### config.mk
export PLATFORM = ihp-sg13g2
export DESIGN_NAME = bitcount_arbiter_ctrl
export DESIGN_NICKNAME = d
export VERILOG_FILES = /design/src/rtl/bitcount_arbiter_ctrl.sv
export SDC_FILE = /design/constraint.sdc
export NUM_CORES = 1
export LEC_CHECK = 0
export BUFFER_PORTS_ARGS = -buffer_cell sg13g2_buf_2
export CORE_AREA = 25 25 88 91
export CTS_CLUSTER_SIZE = 7
export DETAILED_ROUTE_END_ITERATION = 7
export DIE_AREA = 0 0 113 116
export SKIP_LAST_GASP = 1
export SLEW_MARGIN = 5
export SYNTH_ARGS = -nofsm -noshare
export SYNTH_HDL_FRONTEND = slang
export SYNTH_SLANG_ARGS = --single-unit
### constraint.sdc
create_clock -name clk -period 2.2 [get_ports clk]
set_input_delay 0.66 -clock clk [delete_from_list [all_inputs] [get_ports clk]]
set_output_delay 0.66 -clock clk [all_outputs]
set_load 0.02 [all_outputs]
### src/rtl/bitcount_arbiter_ctrl.sv
// Round-robin controller that shares one ones-counter datapath between two requesters.
// It loads the winner's operand, walks the shift/increment loop, then returns the count with a done pulse.
module bitcount_arbiter_ctrl #(
  parameter int WIDTH = 8,
  parameter int CNT_W = 4
) (
  input  logic             clk,
  input  logic             reset,
  input  logic [1:0]       req,
  input  logic [WIDTH-1:0] data0,
  input  logic [WIDTH-1:0] data1,
  input  logic             Ais0,
  input  logic             a0,
  input  logic [CNT_W-1:0] result,
  output logic [WIDTH-1:0] A,
  output logic             load,
  output logic             inc,
  output logic             shift,
  output logic [1:0]       grant,
  output logic [1:0]       done,
  output logic [CNT_W-1:0] count,
  output logic             busy
);

  typedef enum logic [1:0] {
    IDLE,
    LOAD,
    RUN,
    DONE
  } state_t;

  state_t state, state_next;
  logic   owner;
  logic   ptr;
  logic   winner;

  // On a tie, the requester that was not served last gets the datapath.
  always_comb begin
    winner = 1'b0;
    unique case (req)
      2'b01:   winner = 1'b0;
      2'b10:   winner = 1'b1;
      default: winner = ~ptr;
    endcase
  end

  always_ff @(posedge clk or negedge reset) begin
    if (!reset) begin
      state <= IDLE;
      owner <= 1'b0;
      grant <= 2'b00;
      count <= '0;
      ptr   <= 1'b1;
    end else begin
      state <= state_next;
      case (state)
        IDLE: begin
          if (|req) begin
            owner <= winner;
            grant <= winner ? 2'b10 : 2'b01;
          end
        end
        RUN: begin
          if (Ais0) count <= result;
        end
        DONE: begin
          ptr   <= owner;
          grant <= 2'b00;
        end
        default: ;
      endcase
    end
  end

  // Shift and increment share a cycle in RUN; the loop ends once the operand register is empty.
  always_comb begin
    state_next = state;
    A          = '0;
    load       = 1'b0;
    inc        = 1'b0;
    shift      = 1'b0;
    done       = 2'b00;
    case (state)
      IDLE: begin
        if (|req) state_next = LOAD;
      end
      LOAD: begin
        load       = 1'b1;
        A          = owner ? data1 : data0;
        state_next = RUN;
      end
      RUN: begin
        if (Ais0) begin
          state_next = DONE;
        end else begin
          shift = 1'b1;
          inc   = a0;
        end
      end
      DONE: begin
        done       = owner ? 2'b10 : 2'b01;
        state_next = IDLE;
      end
      default: state_next = IDLE;
    endcase
  end

  assign busy = (state != IDLE);

endmodule

# --- Yosys cells after proc, flatten, opt, wreduce, memory -nomap -nowiden ---
# Index checks and enable logic that the tools add are counted.
classes:
  n_eq_ne: 7
  muxes: 16
  n_bitwise: 1
  reduce_logical: 8
ops:
  columns: ["cell", "count"]
  rows:
  - ["8-bit two-way mux", 2]
  - ["2-bit two-way mux", 6]
  - ["2-bit one-hot mux with 4 select lines", 1]
  - ["2-bit AND reduction", 4]
  - ["2-bit == test (second input constant)", 3]
  - ["1-bit two-way mux", 5]
  - ["2-bit by 1-bit == test with 1-bit output (second input constant)", 2]
  - ["2-bit inequality test (second input constant)", 2]
  - ["2-bit one-hot mux with 2 select lines", 1]
  - ["2-bit nonzero test", 2]
  - ["2-bit logical NOT", 1]
  - ["1-bit one-hot mux with 2 select lines", 1]
  - ["2-bit OR reduction", 1]
  - ["1-bit NOT", 1]
totals:
  reg_bits: 10
  in_bits: 26
  elab_cells: 37

# --- Longest topological paths before layout ---
# Gate-level depths: netlist of the first run.
logic_depth:
  ltp_word: 5
  depth_mapped: 6
  depth_no_buf: 4

# --- Least setup slack after synthesis of the first run ---
# OpenSTA, ideal clock, no wires.
synth_timing:
  path_type: "input-to-output"
  start: "input port Ais0"
  end: "output port inc"
  arrival_ps: 1010
  setup_slack_ps: 530
  path_stages: 2
  n_path_buf: 0
  cell_sequence: "nor2_1 and2_1"
synth_between:
  elab_chain_cells: 2
synth_lines:
  columns: ["element", "line", "rtl"]
  rows:
  - ["from (decl)", "12", "input logic Ais0,"]
  - ["1-bit two-way mux", "93", "if (Ais0) begin"]
  - ["1-bit two-way mux", "83", "case (state)"]
  - ["to (decl)", "17", "output logic inc,"]
# No other way between the ends.

# --- Final worst setup path of the first run ---
# Same ends and word-level chain as after synthesis.

==> out/results.ini, run 1 <==
[status]
status = finished, final reports clean

[clock_network]
cts_root_buf = buf_2
cts_tree = done
cts_resized = 0
numCtsBuffers = 3
clock_latency_ns = 0.16
cts_sinks = 10
cts_setup_buffers = 0
path_clk_slew_ns = 0.06
holdBufCountCts = 0
ctsLongestPathBuffers = 2
h-tree-depth = 1

[logic_synthesis]
synth_nets = 99
yosys_warnings = 1
synth_seq_cells = 10
syn-cell-area_um2 = 1100
avgSynthCellArea_um2 = 15.0
syn_inst = 73
ys_types = 17
yosysSeqAreaShare = 0.447

[floorplan]
die_w_um = 113
start_util = 0.273
ioPinCount = 46
die-area_um2 = 13100
die_h_um = 116
core-area_um2 = 4010
taps = 0
rows = 17

[layout]
antennaDiodeCount = 0
drive_gt1_frac = 0.390
regArea_um2 = 490
nets = 151
area_delta_synth_final_pct = 37.7
multi_input_area_um2 = 519
final_common_cell = buf_2
nFillCells = 273
mostFrequentLayoutCells = buf_2, nand2_1, nand2b_1

[flow_run]
max_cap_viol_count = 0

[power]
seq_power_share = 0.457
vdd_ir_drop_max_v = 0.00316
p_int_w = 0.000592
p_per_area_nw_per_um2 = 595
swShare = 0.341
clkPwrFrac = 0.070
p_leak_nw = 162
p_switching_w = 0.000306
combPwrFrac = 0.473

[detailed_routing]
wl_um = 3130
drt_iter0_drc = 20
route.vias.total = 602
route.detailed.drc = 0
routedWlPerCell_um = 25.4
avgViaCountPerCell = 4.89
dr.pass1.iters = 4
antenna_left = 0

[sta]
max_slew_margin = 0.905
tightest_slew_ns = 0.238
hold_violations = 0
tns_ns = 0
fin_crit_sh = 0.764
rsz0062_at_grt = false
fin_crit_ns = 1.68
fin_skew_ns = 0.00528
setup_ws_ns = 0.519
final-max-slew-violation-count = 0
fmax_mhz = 595
drv_fanout = 0
setup_violations = 0

[setup_path]
path_class = in -> out
crit_required_ns = 1.54
endpoint_kind = output port
start_kind = input port
critPathArrivalTime_ns = 1.02
cp_max_fo = 3
reg2reg_slack_ns = 1.30
critPathLaunch = Ais0
rr_worst_depth = 3
reg2reg_from = state[1]
r2r-end = count[1]

[hold_path]
min_from = ptr
hold_end = ptr
holdPathStages = 2
hp-class = reg -> reg

[placement]
place_congestion = 0.522
pre_cts_slack_ns = 0.517
dp.final_hpwl_um = 2790
io_buffers = 45

[grt]
grt_pass1_wl_um = 4570
grt_pass1_vias = 639
antenna_found_initial = 0
grt_max_degree = 9
grtUsageTotal = 0.0331
gr-total-overflow = 0

cells by family after synthesis:
logic type,share of synthesized area
AND/OR/NAND/NOR,0.288
buffers and inverters,0.0795
flip-flops,0.447
multiplexers,0.0662
AO/OA/AOI/OAI,0.119
worst max-delay path by stage:
stage	to	slack, ns
3_5_place_dp	inc	0.52
5_1_grt	A[5]	0.41
4_1_cts	A[5]	0.51
2_1_floorplan	inc	0.53
3_3_place_gp	inc	0.55
6_report	inc	0.52
layer usage:
layer	wire, µm	global-route usage	vias to the layer above
Metal5	0	0	-
Metal4	19	0	0
Metal3	1060	0.0398	4
Metal2	2050	0.0988	250
Metal1	-	-	348
worst max-delay path, cell delays in order:
cell	delay [ns]
buf_2	0.07
nor2_1	0.09
and2_1	0.11
buf_2	0.10
final cells by class:
| type | instances | share of cell area |
|---|---|---|
| sequential | 10 | 0.325 |
| multi-input combinational | 55 | 0.344 |
| timing repair buffer | 51 | 0.299 |
| inverter | 4 | 0.0144 |
| clock buffer | 3 | 0.0180 |
power groups by stage:
stage	clock network [W]	logic [W]	registers, W
after floorplan	0	0.000284	0.000430
after global placement	0	0.000427	0.000414
after detailed placement	0	0.000435	0.000416
after CTS	0.0000660	0.000435	0.000412
after global routing	0.0000723	0.000469	0.000422
final	0.0000633	0.000424	0.000410
Yosys cell counts:
cell type  instances  area (µm²)
nand2_1           12        87.1
nand2b_1          12         109
a21oi_1           10        90.7
dfrbpq_1          10         490
inv_1              4        21.8
mux2_1             4        72.6
nor2b_1            4        36.3
nor2_1             3        21.8
a22oi_1            2        21.7
buf_2              2        18.1
buf_8              2        47.2
nor3_1             2        18.1
o21ai_1            2        18.1
and2_1             1        9.07
and3_1             1        12.7
nand3_1            1        9.07
nand3b_1           1        12.7
metrics by stage:
step	util	hold WS [ns]	std cells	power (W)	cell area (µm²)
floorplan	-	0.281	73	0.000714	1100
global placement	0.370	0.293	120	0.000841	1480
detailed placement	0.370	0.298	120	0.000851	1480
CTS	0.376	0.317	123	0.000913	1510
global route	0.376	0.335	123	0.000963	1510
finish	0.376	0.311	123	0.000898	1510
sequential cells by signal, indices dropped and copies added, names as in the netlist:
signal	count
count	4
grant	2
owner	1
ptr	1
state	2
Power figures use the tool's default switching activity.
==> run 2: changes to the inputs <==
==> constraint.sdc (replaced) <==
create_clock -name clk -period 1.8 [get_ports clk]
set_input_delay 0.54 -clock clk [delete_from_list [all_inputs] [get_ports clk]]
set_output_delay 0.54 -clock clk [all_outputs]
set_load 0.02 [all_outputs]
==> out/results.ini, run 2 (same netlist as run 1, synthesis figures left out) <==
[status]
status = finished, final reports clean

[floorplan]
taps = 0
ioPinCount = 46
die_h_um = 116
die-area_um2 = 13100
start_util = 0.273
die_w_um = 113
rows = 17
core-area_um2 = 4010

[setup_path]
reg2reg_from = state[1]
endpoint_kind = output port
critPathLaunch = state[0]
start_kind = flop
path_class = reg -> out
slowest_delay_ns = 0.26
cp_top_family = buffers and inverters
cp_max_fo = 8
crit_buf_inv = 2
critPathArrivalTime_ns = 0.93
worstPathCellList = nand2b_1 > buf_1 > a21oi_1 > buf_2
crit_required_ns = 1.26
critPathSlowestCell = dfrbpq_1

[hold_path]
hp-class = reg -> reg
min_from = ptr

[sta]
final-max-slew-violation-count = 0
drv_fanout = 0
rsz0062_at_grt = false
fin_crit_sh = 0.814
fin_crit_ns = 1.47
hold_violations = 0
max_slew_margin = 0.901
tightest_slew_ns = 0.247
tns_ns = 0
fin_skew_ns = 0.00483
setup_violations = 0
fmax_mhz = 682

[power]
seq_power_share = 0.462
vdd_ir_drop_max_v = 0.00284
combPwrFrac = 0.468
p_switching_w = 0.000374
p_int_w = 0.000723
p_per_area_nw_per_um2 = 727
p_leak_nw = 161
swShare = 0.341
clkPwrFrac = 0.071

[layout]
final_core_util = 0.376
antennaDiodeCount = 0
largest_register = count
largest_register_ffs = 4
final_common_cell = buf_2
largestRegisters = count x4, grant x2, state x2
drive_gt1_frac = 0.390
nFillCells = 279
mostFrequentLayoutCells = buf_2, nand2_1, nand2b_1
area_delta_synth_final_pct = 37.7
nets = 151

[detailed_routing]
avgViaCountPerCell = 5.15
route.detailed.drc = 0
metal3_length_um = 1070
dr.pass1.iters = 4
drt_iter0_drc = 32
route.vias.total = 634
routedWlPerCell_um = 25.1
antenna_left = 0
wl_metal2_um = 2010
wl_um = 3090
wl_metal4_um = 17

[grt]
antenna_found_initial = 0
grtUsageTotal = 0.0326
grt_pass1_wl_um = 4510
gr-total-overflow = 0
grt_pass1_vias = 646
grt_max_degree = 9

[clock_network]
clock_latency_ns = 0.16
cts_sinks = 10
cts_tree = done
cts_root_buf = buf_2
h-tree-depth = 1
cts_resized = 0
holdBufCountCts = 0
cts_setup_buffers = 0
ctsLongestPathBuffers = 2
path_clk_slew_ns = 0.06
numCtsBuffers = 3

[placement]
place_congestion = 0.523
dp.final_hpwl_um = 2760
io_buffers = 45

[flow_run]
max_cap_viol_count = 0

run 2: final cells by class:
type	instances	area, µm²	area share
multi-input combinational	55	519	0.344
sequential	10	490	0.325
timing repair buffer	51	452	0.299
clock buffer	3	27.2	0.0180
inverter	4	21.8	0.0144
run 2: power groups by stage:
stage / Clock (W) / Combinational, W / Sequential, W
6_report: 0.0000775 / 0.000513 / 0.000507
3_5_place_dp: 0 / 0.000524 / 0.000514
3_3_place_gp: 0 / 0.000515 / 0.000512
2_1_floorplan: 0 / 0.000347 / 0.000526
4_1_cts: 0.0000783 / 0.000525 / 0.000509
5_1_grt: 0.0000862 / 0.000571 / 0.000521
run 2: metal layers:
| metal | vias up | share of wire | global-route usage |
|---|---|---|---|
| Metal1 | 347 | - | - |
| Metal2 | 279 | 0.65 | 0.0960 |
| Metal3 | 8 | 0.35 | 0.0403 |
| Metal4 | 0 | 0.0055 | 0 |
| Metal5 | - | 0 | 0 |
run 2: metrics by stage:
step	hold slack, ns	worst slack [ns]	std cells	cell area (µm²)	total power [W]
6_report	0.317	0.334	123	1510	0.00110
5_1_grt	0.333	0.198	123	1510	0.00118
4_1_cts	0.317	0.317	123	1510	0.00111
3_5_place_dp	0.300	0.372	120	1480	0.00104
3_3_place_gp	0.294	0.385	120	1480	0.00103
2_1_floorplan	0.281	0.370	73	1100	0.000873
run 2: worst reg2reg max path, delay by kind of cell (launching register included):
family	cells	stage delay [ns]
buffers and inverters	1	0.14
DFF	1	0.23
muxes	1	0.19
and+or+nand+nor	1	0.25
run 2: final timing paths:
kind                       cells past startpoint        to  slack [ns]
max                                            4      A[6]        0.33
min reg2reg                                    2       ptr        0.32
max in group asynchronous                      2  count[2]        0.97
min                                            2       ptr        0.32
max reg2reg                                    3  count[3]        0.87
min in group asynchronous                      1  grant[1]        0.58
==> run 3: changes to the inputs <==
==> constraint.sdc (replaced) <==
create_clock -name clk -period 1.4 [get_ports clk]
set_input_delay 0.42 -clock clk [delete_from_list [all_inputs] [get_ports clk]]
set_output_delay 0.42 -clock clk [all_outputs]
set_load 0.02 [all_outputs]
==> out/results.ini, run 3 (same netlist as run 1, synthesis figures left out) <==
[sta]
fin_crit_sh = 0.933
max_slew_margin = 0.910
tightest_slew_ns = 0.224
fin_crit_ns = 1.31
hold_violations = 0
fin_skew_ns = 0.000900
setup_violations = 0
hold_ws_ns = 0.316
final-max-slew-violation-count = 0
drv_fanout = 0
fmax_mhz = 765
tns_ns = 0
rsz0062_at_grt = false

[placement]
place_congestion = 0.523
io_buffers = 45
dp.final_hpwl_um = 2810

[clock_network]
ctsLongestPathBuffers = 2
cts_sinks = 10
cts_setup_buffers = 0
clock_latency_ns = 0.16
numCtsBuffers = 3
h-tree-depth = 1
path_clk_slew_ns = 0.06
cts_root_buf = buf_2
cts_tree = done

[detailed_routing]
drt_iter0_drc = 30
avgViaCountPerCell = 4.89
antenna_left = 0
routedWlPerCell_um = 25.8
route.vias.total = 602
dr.pass1.iters = 4
wl_um = 3180
route.detailed.drc = 0

[layout]
largest_register = count
area_delta_synth_final_pct = 38.6
largest_register_ffs = 4
largestRegisters = count x4, grant x2, state x2
final_common_cell = buf_2
mostFrequentLayoutCells = buf_2, nand2_1, nand2b_1
antennaDiodeCount = 0
nets = 151
drive_gt1_frac = 0.423

[grt]
gr-total-overflow = 0
grtUsageTotal = 0.0342
antenna_found_initial = 0
grt_pass1_vias = 673
grt_pass1_wl_um = 4800
grt_max_degree = 9

[hold_path]
hp-class = reg -> reg

[floorplan]
start_util = 0.273
taps = 0
ioPinCount = 46
die-area_um2 = 13100
die_h_um = 116
die_w_um = 113
rows = 17
core-area_um2 = 4010

[setup_path]
cp_max_fo = 8
endpoint_kind = output port
path_class = reg -> out
start_kind = flop
crit_required_ns = 0.98
critPathArrivalTime_ns = 0.89

[status]
status = finished, final reports clean

[flow_run]
max_cap_viol_count = 0

[power]
p_leak_nw = 160
vdd_ir_drop_max_v = 0.00549
p_per_area_nw_per_um2 = 941

-- run 3: changes by cell type in the layout (fill, tap and decap cells not counted) --
cell      delta
dfrbpq_1     -2
dfrbpq_2     +2
buf_1        -1
buf_2        +1
nor2_1       -1
nor2_2       +1
-- run 3: area by class of cell --
type                       count  area [µm²]
multi-input combinational     55         523
sequential                    10         494
inverter                       4        21.8
clock buffer                   3        27.2
timing repair buffer          51         454
fill                         283        2490
-- run 3: worst paths after layout --
path	from	endpoint	slack [ns]	cells past startpoint
setup / recovery	state[1]	A[7]	0.09	4
hold / removal	ptr	ptr	0.32	2
setup reg to reg	state[0]	count[1]	0.54	3
hold reg to reg	ptr	ptr	0.32	2
max in group asynchronous	reset	owner	0.70	2
min in group asynchronous	reset	count[0]	0.46	1
-- run 3: worst max-delay path, cell delays in order, from the launching register on --
cell and delay [ns]:
dfrbpq_2 0.21, nand2b_1 0.13, buf_1 0.16, a21oi_1 0.10
buf_2 0.12
-- run 3: metal layers --
layer	wire length, µm	vias to the layer above	track usage
Metal1	-	347	-
Metal2	2140	255	0.102
Metal3	1040	0	0.0409
Metal4	0	0	0
Metal5	0	-	0
-- run 3: per-stage QoR --
stage	util	instance area, µm²	worst slack [ns]	std cells	power [W]
6_report	0.379	1520	0.0934	123	0.00143
2_1_floorplan	-	1100	0.210	73	0.00112
4_1_cts	0.376	1510	0.0692	123	0.00144
5_1_grt	0.379	1520	0.00324	123	0.00153
3_3_place_gp	0.370	1480	0.224	120	0.00132
3_5_place_dp	0.370	1480	0.204	120	0.00134
-- run 3: power by group --
part | switching [W] | internal (W)
clock | 0.0000590 | 0.0000427
combinational | 0.000359 | 0.000314
sequential | 0.0000718 | 0.000583
-- run 3: timing repair --
action / in CTS / in global routing
gates resized for setup: 0 / 4
setup endpoints to repair: 0 / 6
hold buffers: 0 / 0
